File: src/rtl/sprite_pkg.sv
// Shared constants for the 8x8 sprite ROM: orientation codes, tile geometry
// and the sprite ID map.
package sprite_pkg;

  typedef enum logic [1:0] {
    ORIENT_UP    = 2'd0,
    ORIENT_RIGHT = 2'd1,
    ORIENT_DOWN  = 2'd2,
    ORIENT_LEFT  = 2'd3
  } orient_t;

  localparam int SPRITE_H = 8;
  localparam int SPRITE_W = 8;

  localparam logic [3:0] BLANK_SPRITE_ID = 4'hF;

  localparam logic [3:0] HEART        = 4'd0;
  localparam logic [3:0] COIN         = 4'd1;
  localparam logic [3:0] KEY          = 4'd2;
  localparam logic [3:0] DOOR         = 4'd3;
  localparam logic [3:0] WOLF_1       = 4'd4;
  localparam logic [3:0] WOLF_2       = 4'd5;
  localparam logic [3:0] GRASS        = 4'd6;
  localparam logic [3:0] SHEEP_IDLE_1 = 4'd7;
  localparam logic [3:0] SHEEP_IDLE_2 = 4'd8;

endpackage

File: src/rtl/sprite_line_hit.sv
// Vertical intersection test of one attribute entry against a scanline.
// The subtraction carries an extra bit so sprites near the bottom clip instead of wrapping.
module sprite_line_hit
  import sprite_pkg::*;
#(
  parameter int Y_W = 10
) (
  input  logic           en,
  input  logic [Y_W-1:0] line_y,
  input  logic [Y_W-1:0] top_y,
  output logic           hit,
  output logic [2:0]     line_index
);

  logic [Y_W:0] diff;

  assign diff       = {1'b0, line_y} - {1'b0, top_y};
  assign hit        = en && !diff[Y_W] && (diff[Y_W-1:0] < Y_W'(SPRITE_H));
  assign line_index = diff[2:0];

endmodule

File: src/rtl/sprite_line_fetcher.sv
// Per-scanline sprite selector and ROM row fetcher with a double-buffered line descriptor.
// Optional SPRITE_FETCH_DROP_COUNT_EN adds a saturating drop_count output.
module sprite_line_fetcher
  import sprite_pkg::*;
#(
  parameter int NUM_SPRITES  = 8,
  parameter int MAX_PER_LINE = 4,
  parameter int X_W          = 10,
  parameter int Y_W          = 10
) (
  input  logic                      clk,
  input  logic                      reset,
  input  logic                      line_start,
  input  logic [Y_W-1:0]            next_y,
  input  logic [NUM_SPRITES-1:0]    sprite_en,
  input  logic [NUM_SPRITES*X_W-1:0] sprite_x,
  input  logic [NUM_SPRITES*Y_W-1:0] sprite_y,
  input  logic [NUM_SPRITES*4-1:0]  sprite_id,
  input  logic [NUM_SPRITES*2-1:0]  sprite_orient,
  output logic [3:0]                rom_sprite_id,
  output logic [1:0]                rom_orientation,
  output logic [2:0]                rom_line_index,
  input  logic [7:0]                rom_data,
  output logic [MAX_PER_LINE*8-1:0] line_pixels,
  output logic [MAX_PER_LINE*X_W-1:0] line_x,
  output logic [MAX_PER_LINE-1:0]   line_valid,
  output logic                      busy,
  output logic                      done,
  output logic                      overflow
`ifdef SPRITE_FETCH_DROP_COUNT_EN
  ,
  output logic [3:0]                drop_count
`endif
);

  localparam int IDX_W  = (NUM_SPRITES > 1) ? $clog2(NUM_SPRITES) : 1;
  localparam int SLOT_W = $clog2(MAX_PER_LINE + 1);

  localparam logic [1:0] ST_IDLE   = 2'd0;
  localparam logic [1:0] ST_SCAN   = 2'd1;
  localparam logic [1:0] ST_FETCH  = 2'd2;
  localparam logic [1:0] ST_COMMIT = 2'd3;

  logic [1:0]                state;
  logic [IDX_W-1:0]          idx;
  logic [SLOT_W-1:0]         slot;
  logic [Y_W-1:0]            y_q;
  logic [MAX_PER_LINE*8-1:0] work_pixels;
  logic [MAX_PER_LINE*X_W-1:0] work_x;
  logic [MAX_PER_LINE-1:0]   work_valid;
  logic                      work_ovf;
`ifdef SPRITE_FETCH_DROP_COUNT_EN
  logic [3:0]                work_drops;
`endif

  logic           sel_en;
  logic [X_W-1:0] sel_x;
  logic [Y_W-1:0] sel_y;
  logic [3:0]     sel_id;
  logic [1:0]     sel_orient;
  logic           hit;
  logic [2:0]     hit_line;
  logic           last;
  logic           slot_free;

  // The table entry under the scan pointer drives the single shared hit comparator.
  always_comb begin
    sel_en     = sprite_en[idx];
    sel_x      = sprite_x[int'(idx)*X_W +: X_W];
    sel_y      = sprite_y[int'(idx)*Y_W +: Y_W];
    sel_id     = sprite_id[int'(idx)*4 +: 4];
    sel_orient = sprite_orient[int'(idx)*2 +: 2];
  end

  sprite_line_hit #(.Y_W(Y_W)) u_hit (
    .en         (sel_en),
    .line_y     (y_q),
    .top_y      (sel_y),
    .hit        (hit),
    .line_index (hit_line)
  );

  assign last      = (idx == IDX_W'(NUM_SPRITES - 1));
  assign slot_free = (slot < SLOT_W'(MAX_PER_LINE));
  assign busy      = (state != ST_IDLE);
  assign done      = (state == ST_COMMIT);

  always_ff @(posedge clk) begin
    if (reset) begin
      state           <= ST_IDLE;
      idx             <= '0;
      slot            <= '0;
      y_q             <= '0;
      work_pixels     <= '0;
      work_x          <= '0;
      work_valid      <= '0;
      work_ovf        <= 1'b0;
      rom_sprite_id   <= BLANK_SPRITE_ID;
      rom_orientation <= '0;
      rom_line_index  <= '0;
      line_pixels     <= '0;
      line_x          <= '0;
      line_valid      <= '0;
      overflow        <= 1'b0;
`ifdef SPRITE_FETCH_DROP_COUNT_EN
      work_drops      <= '0;
      drop_count      <= '0;
`endif
    end else begin
      case (state)
        ST_IDLE: begin
          if (line_start) begin
            y_q         <= next_y;
            idx         <= '0;
            slot        <= '0;
            work_pixels <= '0;
            work_x      <= '0;
            work_valid  <= '0;
            work_ovf    <= 1'b0;
`ifdef SPRITE_FETCH_DROP_COUNT_EN
            work_drops  <= '0;
`endif
            state       <= ST_SCAN;
          end
        end
        ST_SCAN: begin
          if (hit && slot_free) begin
            rom_sprite_id   <= sel_id;
            rom_orientation <= sel_orient;
            rom_line_index  <= hit_line;
            state           <= ST_FETCH;
          end else begin
            if (hit) begin
              work_ovf <= 1'b1;
`ifdef SPRITE_FETCH_DROP_COUNT_EN
              if (work_drops != 4'hF) work_drops <= work_drops + 4'd1;
`endif
            end
            if (last) state <= ST_COMMIT;
            else      idx   <= idx + 1'b1;
          end
        end
        ST_FETCH: begin
          // The ROM answers combinationally to the address registered during SCAN.
          work_pixels[int'(slot)*8 +: 8]     <= rom_data;
          work_x[int'(slot)*X_W +: X_W]      <= sel_x;
          work_valid[slot]                   <= 1'b1;
          slot                               <= slot + 1'b1;
          if (last) begin
            state <= ST_COMMIT;
          end else begin
            idx   <= idx + 1'b1;
            state <= ST_SCAN;
          end
        end
        default: begin
          line_pixels   <= work_pixels;
          line_x        <= work_x;
          line_valid    <= work_valid;
          overflow      <= work_ovf;
`ifdef SPRITE_FETCH_DROP_COUNT_EN
          drop_count    <= work_drops;
`endif
          rom_sprite_id <= BLANK_SPRITE_ID;
          state         <= ST_IDLE;
        end
      endcase
    end
  end

endmodule

File: config.mk
export PLATFORM = asap7
export DESIGN_NAME = sprite_line_fetcher
export DESIGN_NICKNAME = d
export VERILOG_FILES = /design/src/rtl/sprite_pkg.sv /design/src/rtl/sprite_line_hit.sv /design/src/rtl/sprite_line_fetcher.sv
export SDC_FILE = /design/constraint.sdc
export NUM_CORES = 1
export LEC_CHECK = 0
export ABC_AREA = 1
export BUFFER_PORTS_ARGS = -buffer_cell BUFx4_ASAP7_75t_R
export CORE_MARGIN = 0.75
export CORE_UTILIZATION = 40
export CORNER = BC
export CTS_CLUSTER_DIAMETER = 8
export DETAILED_ROUTE_END_ITERATION = 10
export HOLD_SLACK_MARGIN = 6.0
export PLACE_DENSITY = 0.63
export SKIP_CTS_REPAIR_TIMING = 1
export SLEW_MARGIN = 0
export SYNTH_ARGS = -nofsm -noshare
export SYNTH_HDL_FRONTEND = slang
export SYNTH_SLANG_ARGS = --single-unit
File: constraint.sdc
# times in ps, capacitances in fF
create_clock -name clk -period 490 [get_ports clk]
set_input_delay 24.5 -clock clk [delete_from_list [all_inputs] [get_ports clk]]
set_output_delay 24.5 -clock clk [all_outputs]
set_load 1 [all_outputs]
### Word level (Yosys, flattened, before mapping)

Index checks and enable logic that the tools add are counted.

| word-level totals | value |
|---|---|
| bits in registers | 181 |
| bits of input ports | 237 |
| output and inout port bits | 88 |
| word-level logic and storage cells | 93 |

| cells by class | value |
|---|---|
| add/subtract/negate cells | 5 |
| multiply operators | 2 |
| magnitude comparators | 5 |
| eq/ne operators | 9 |
| shift-type cells | 8 |
| mux-type cells | 28 |
| bitwise gates (word level) | 2 |
| reductions and logical operators | 19 |

Operator list:

| kind | number |
|---|---|
| $pmux W40 S2 | 1 |
| $shiftx A80 B32 Y10 | 1 |
| $shiftx A80 B8 Y10 | 1 |
| $pmux W32 S2 | 1 |
| $bwmux W40 | 1 |
| $mux W40 | 1 |
| $shift A10 B33 Y40 const A | 1 |
| $shiftx A10 B33 Y40 | 1 |
| $neg A6 Y33 | 1 |
| $neg A7 Y33 | 1 |
| $shift A8 B33 Y32 const A | 1 |
| $shiftx A8 B33 Y32 | 1 |
| $bwmux W32 | 1 |
| $mux W32 | 1 |
| $shiftx A32 B6 Y4 | 1 |
| $pmux W4 S2 | 2 |
| $shiftx A16 B5 Y2 | 1 |
| $mul A3 B3 Y6 const B | 2 |
| $sub A10 B10 Y11 | 1 |
| $lt A10 B4 Y1 const B | 1 |
| $reduce_and A2 Y1 | 5 |
| $mux W3 | 3 |
| $pmux W3 S3 | 1 |
| $mux W2 | 4 |
| other kinds (27) | 43 |

### Depth between registers and ports, before layout

| logic depth | value |
|---|---|
| depth in word-level cells | 9 |
| mapped depth | 20 |
| gate-level depth less buffers | 18 |

### Hierarchy

From an unflattened synthesis, not the netlist that was laid out.

| unflattened totals | value |
|---|---|
| cells, all modules | 1328 |
| area total of the unflattened synthesis | 158.616 sq um |

Modules (own cells, without submodules):

| module | instances | cells each | area an instance (sq um) | seq. area each (sq um) |
|---|---|---|---|---|
| sprite_line_fetcher | 1 | 1218 | 147.316 | 52.780 |
| sprite_line_hit | 1 | 110 | 11.300 | 0.000 |

### Worst setup path before layout

OpenSTA, ideal clock, no wires.

| path | value |
|---|---|
| kind | register to register |
| start point | register idx[0] |
| end point | register rom_line_index[2] |
| setup time | 11.2 ps |
| arrival | 343.1 ps |
| required time | 478.8 ps |
| path slack | 135.7 ps |
| cell stages (with the launch flop) | 21 |
| buffers on the path | 3 |
| period minus slack after synthesis | 354.3 ps |
| cells stage by stage | DFFHQNx1 BUFx12f INVx8 BUFx12f BUFx12f NOR2x1 NOR2x1 INVx1 AOI21x1 NOR2x1 FAx1 AOI21x1 OAI21x1 XOR2x2 NOR2x1 NAND2x1 NOR3x2 NAND3x2 NOR2x2 NAND2x1 AOI21x1 |

| on the way | value |
|---|---|
| word-level cells in the longest chain between the ends | 8 |
| elaborated cells between the ends (all ways) | 11 |
| those cells by class | add/sub (1); mul (1); order compare (1); shift (1); mux (2); reduce/logical (5) |

Ends and longest elaborated chain:

| what | line | source |
|---|---|---|
| start, declared | sprite_line_fetcher.sv:45 | `logic [IDX_W-1:0] idx;` |
| start signal, assigned | sprite_line_fetcher.sv:140 | `else idx <= idx + 1'b1;` |
| start signal, assigned | sprite_line_fetcher.sv:152 | `idx <= idx + 1'b1;` |
| branches (longest 8 deep; another with $sub A10 B10 Y11) | -- |  |
| end signal, assigned | sprite_line_fetcher.sv:130 | `rom_line_index <= hit_line;` |
| end, declared | sprite_line_fetcher.sv:22 | `output logic [2:0] rom_line_index,` |

Parallel ways; which one is timed is not known. The select of a mux whose other input is x is not followed.
A chain may end at the register's enable or synchronous reset.

### Worst setup path after layout

| path | value |
|---|---|
| start point | register idx[0] |
| end point | register rom_sprite_id[1] |

| on the way | value |
|---|---|
| word-level cells in the longest chain between the ends | 9 |
| elaborated cells between the ends (all ways) | 15 |
| those cells by class | add/sub (1); mul (1); order compare (1); eq/ne (1); shift (2); mux (4); reduce/logical (5) |

Ends and longest elaborated chain:

| what | line | source |
|---|---|---|
| branches (longest 9 deep; another with $sub A10 B10 Y11) | -- |  |
| end signal, assigned | sprite_line_fetcher.sv:128 | `rom_sprite_id <= sel_id;` |
| end, declared | sprite_line_fetcher.sv:20 | `output logic [3:0] rom_sprite_id,` |

Parallel ways; which one is timed is not known. The select of a mux whose other input is x is not followed.

==> summary.txt <==
Outcome = finished, final reports clean
Synthesized area per cell = 0.1173 µm²
Die W = 22.34 µm
Pwr dens = 7866 nW/µm²
Setup TNS = 0 ps
Worst Skew = 5.072 ps
Post-route ant nets = 0
Initial DRC Count = 157
Nets = 2026
Largest net degree at the start of global routing = 99
CP max-delay cell = DFFHQNx2
Worst setup EP type = flop
Gpl congestion = 0.5758
Crit path cell chain = INVx8 > BUFx4f > OR2x2 > NAND2x1 > AOI21x1 > NOR2x1 > NAND2x1 > NAND2x1 > NOR2x1 > NAND2x1 > INVx1 > NAND2x1 > AOI21x1 > NOR3x1 > NAND3x2 > AOI21x1 > AOI21x1 > NAND2x1
CTS clk-pin slew, worst paths = 15 ps
CP Data Arrival Time = 534 ps
Most frequent cell after synthesis = OA21x2
Die height = 22.34 µm
Count of cell types in the netlist = 38
Worst Path Max Fanout = 62
Core area = 426.6 µm²
Initial core utilization = 0.4073
Num Clock Sinks = 181
Post-synth net total = 1719
GRT Overall Usage = 0.1042
CP Class = flop to flop
RSZ-0062 raised after global routing = false
Final setup violation count = 0
Synth Flop Type = DFFHQNx1
Static Leakage = 0.1472 µW
Wirelength, routed = 4346 µm
Minimum clock period = 479.8 ps
Final hold violations = 0
DRC = 0
Most common library cells after synthesis = OA21x2 (288), INVx1 (238), DFFHQNx1 (181)
DR WL/cell = 2.225 µm
Crit share post-route = 0.9791
Critical Path Most Common Cell = NAND2x1
HP Class = input port to flop
GRT M4 Usage = 0.03467
Cell taking the most area after synthesis = DFFHQNx1
Vias in the first global route = 12700
CP Data Required Time = 544 ps
Worst-Margin Slew = 211.3 ps
Synth area leaders = DFFHQNx1 (30%), OA21x2 (17%), OAI21x1 (6.2%)
Grt total ovfl = 0
Clock Latency Late Sink = 66 ps
IO Count = 325
FP Rows = 76
GRT busiest layer = M2
Number of buffer cells added on primary ports = 324
Syn Inst Count = 1481
Ys Warns = 1
Mapped Area = 173.8 µm²
Die ar. = 499.2 µm²
Max Cap Viol = 0
CTS tree = built
Vias per cell = 6.967
Hold_ws = 9.490 ps
Max_slew headroom = 0.3397
Fin. max-slew vios = 0
Max clock buf depth = 2
Sequential share of the synthesized area = 0.3037
M2 usage = 0.2406
H-tree depth = 4
CP startpoint kind = flop
Max VDD drop = 0.002881 V
Initial DRT Pass Iterations = 4
Detailed Place HPWL = 3241 µm
Via Count = 13610
Antenna cells = 0
CTS Root Cell = BUFx4
First-pass GRT wire length = 6662 µm
Synth-to-Final Area Change = 23.49%
M3 Use GR = 0.1978
Cell family with the largest share of critical-path delay = simple AND/OR/NAND/NOR gates
Synthesis-stage register bit count = 181
WP buf/inv = 3
Max Clock Freq = 2084 MHz
Ys async rst share = 0
CP max stage delay = 70 ps
Num CTS Buffers = 17
Ratio of cells with drive above 1 in the final layout = 0.4864
Top-area cell type share of the netlist area = 0.3037
[cells by family after synthesis]
logic type	after synthesis	synth area share
buffers and inverters	348	0.1145
DFF	181	0.3037
and+or+nand+nor	344	0.1902
xor gates and xnor gates	12	0.01116
adders and majority gates	1	0.001175
AOI/OAI and AO/OA	595	0.3792
[path summary, 6_finish.rpt]
check	start	end	slack, ps	cells after the start
hold reg to reg	work_ovf	work_ovf	37	1
setup / recovery	idx[0]	rom_sprite_id[1]	10	18
hold / removal	sprite_orient[4]	rom_orientation[0]	9	5
setup reg to reg	idx[0]	rom_sprite_id[1]	10	18
[report_power, final]
part | switching (µW) | total [µW] | internal, µW
combinational | 288 | 553 | 265
sequential | 10.5 | 589 | 579
clock | 234 | 545 | 312
[worst reg2reg max path: stages (launching register included)]
cell and delay, ps:
DFFHQNx2 70, INVx8 32, BUFx4f 116, OR2x2 26, NAND2x1 10, AOI21x1 13, NOR2x1 14, NAND2x1 15
NAND2x1 24, NOR2x1 17, NAND2x1 15, INVx1 10, NAND2x1 10, AOI21x1 10, NOR3x1 19, NAND3x2 16
AOI21x1 28, AOI21x1 13, NAND2x1 10
[stage by stage]
| step | instances | util | total power [µW] | setup slack (ps) | area (µm²) |
|---|---|---|---|---|---|
| 3_5_place_dp | 1868 | 0.4778 | 1150 | 57.57 | 203.8 |
| 2_1_floorplan | 1481 | - | 1035 | 135.7 | 173.8 |
| 6_report | 1953 | 0.5030 | 1688 | 10.23 | 214.6 |
| 4_1_cts | 1900 | 0.4938 | 1685 | 55.32 | 210.7 |
| 5_1_grt | 1953 | 0.5030 | 1737 | 3.037 | 214.6 |
| 3_3_place_gp | 1868 | 0.4778 | 1147 | 63.00 | 203.8 |
[per-layer routing]
metal | wire length (µm) | part of all wire | vias to the layer above
M7 | 0 | 0 | -
M6 | 0 | 0 | 0
M5 | 189 | 0.043 | 0
M4 | 368 | 0.085 | 191
M3 | 2012 | 0.46 | 697
M2 | 1776 | 0.41 | 7223
M1 | - | - | 5495
[cells in the final DEF (no fill, tap or decap), drive strengths merged, types with 4 or more instances in the layout]
cell type  instances
OR4                4
NOR2              97
OAI21             93
AND2             108
BUF              416
AO21              34
CKINVDC            4
AOI21             79
NOR3              12
OA211              7
AND3              16
OA21             288
NAND2             92
INV              248
DFFHQN           181
AO32              15
OA22               8
XOR2               9
AO221             20
AO22              47
NAND3             12
[final cells by class]
class / instances / area, µm²
Fill cell: 2320 / 212.0
Multi-Input combinational cell: 952 / 101.1
Sequential cell: 181 / 52.81
Timing Repair Buffer: 391 / 38.37
Inverter: 245 / 10.98
Clock buffer: 25 / 5.205
Tap cell: 152 / 4.432
Clock inverter: 7 / 1.648
[state kept, by name, indices dropped and copies added, names as in the netlist, 3 cells and up]
signal / count
idx: 3
line_pixels: 32
line_valid: 4
line_x: 40
rom_line_index: 3
rom_sprite_id: 4
slot: 3
work_pixels: 32
work_valid: 4
work_x: 40
y_q: 10
No activity file was read; power rests on OpenSTA's default activity.
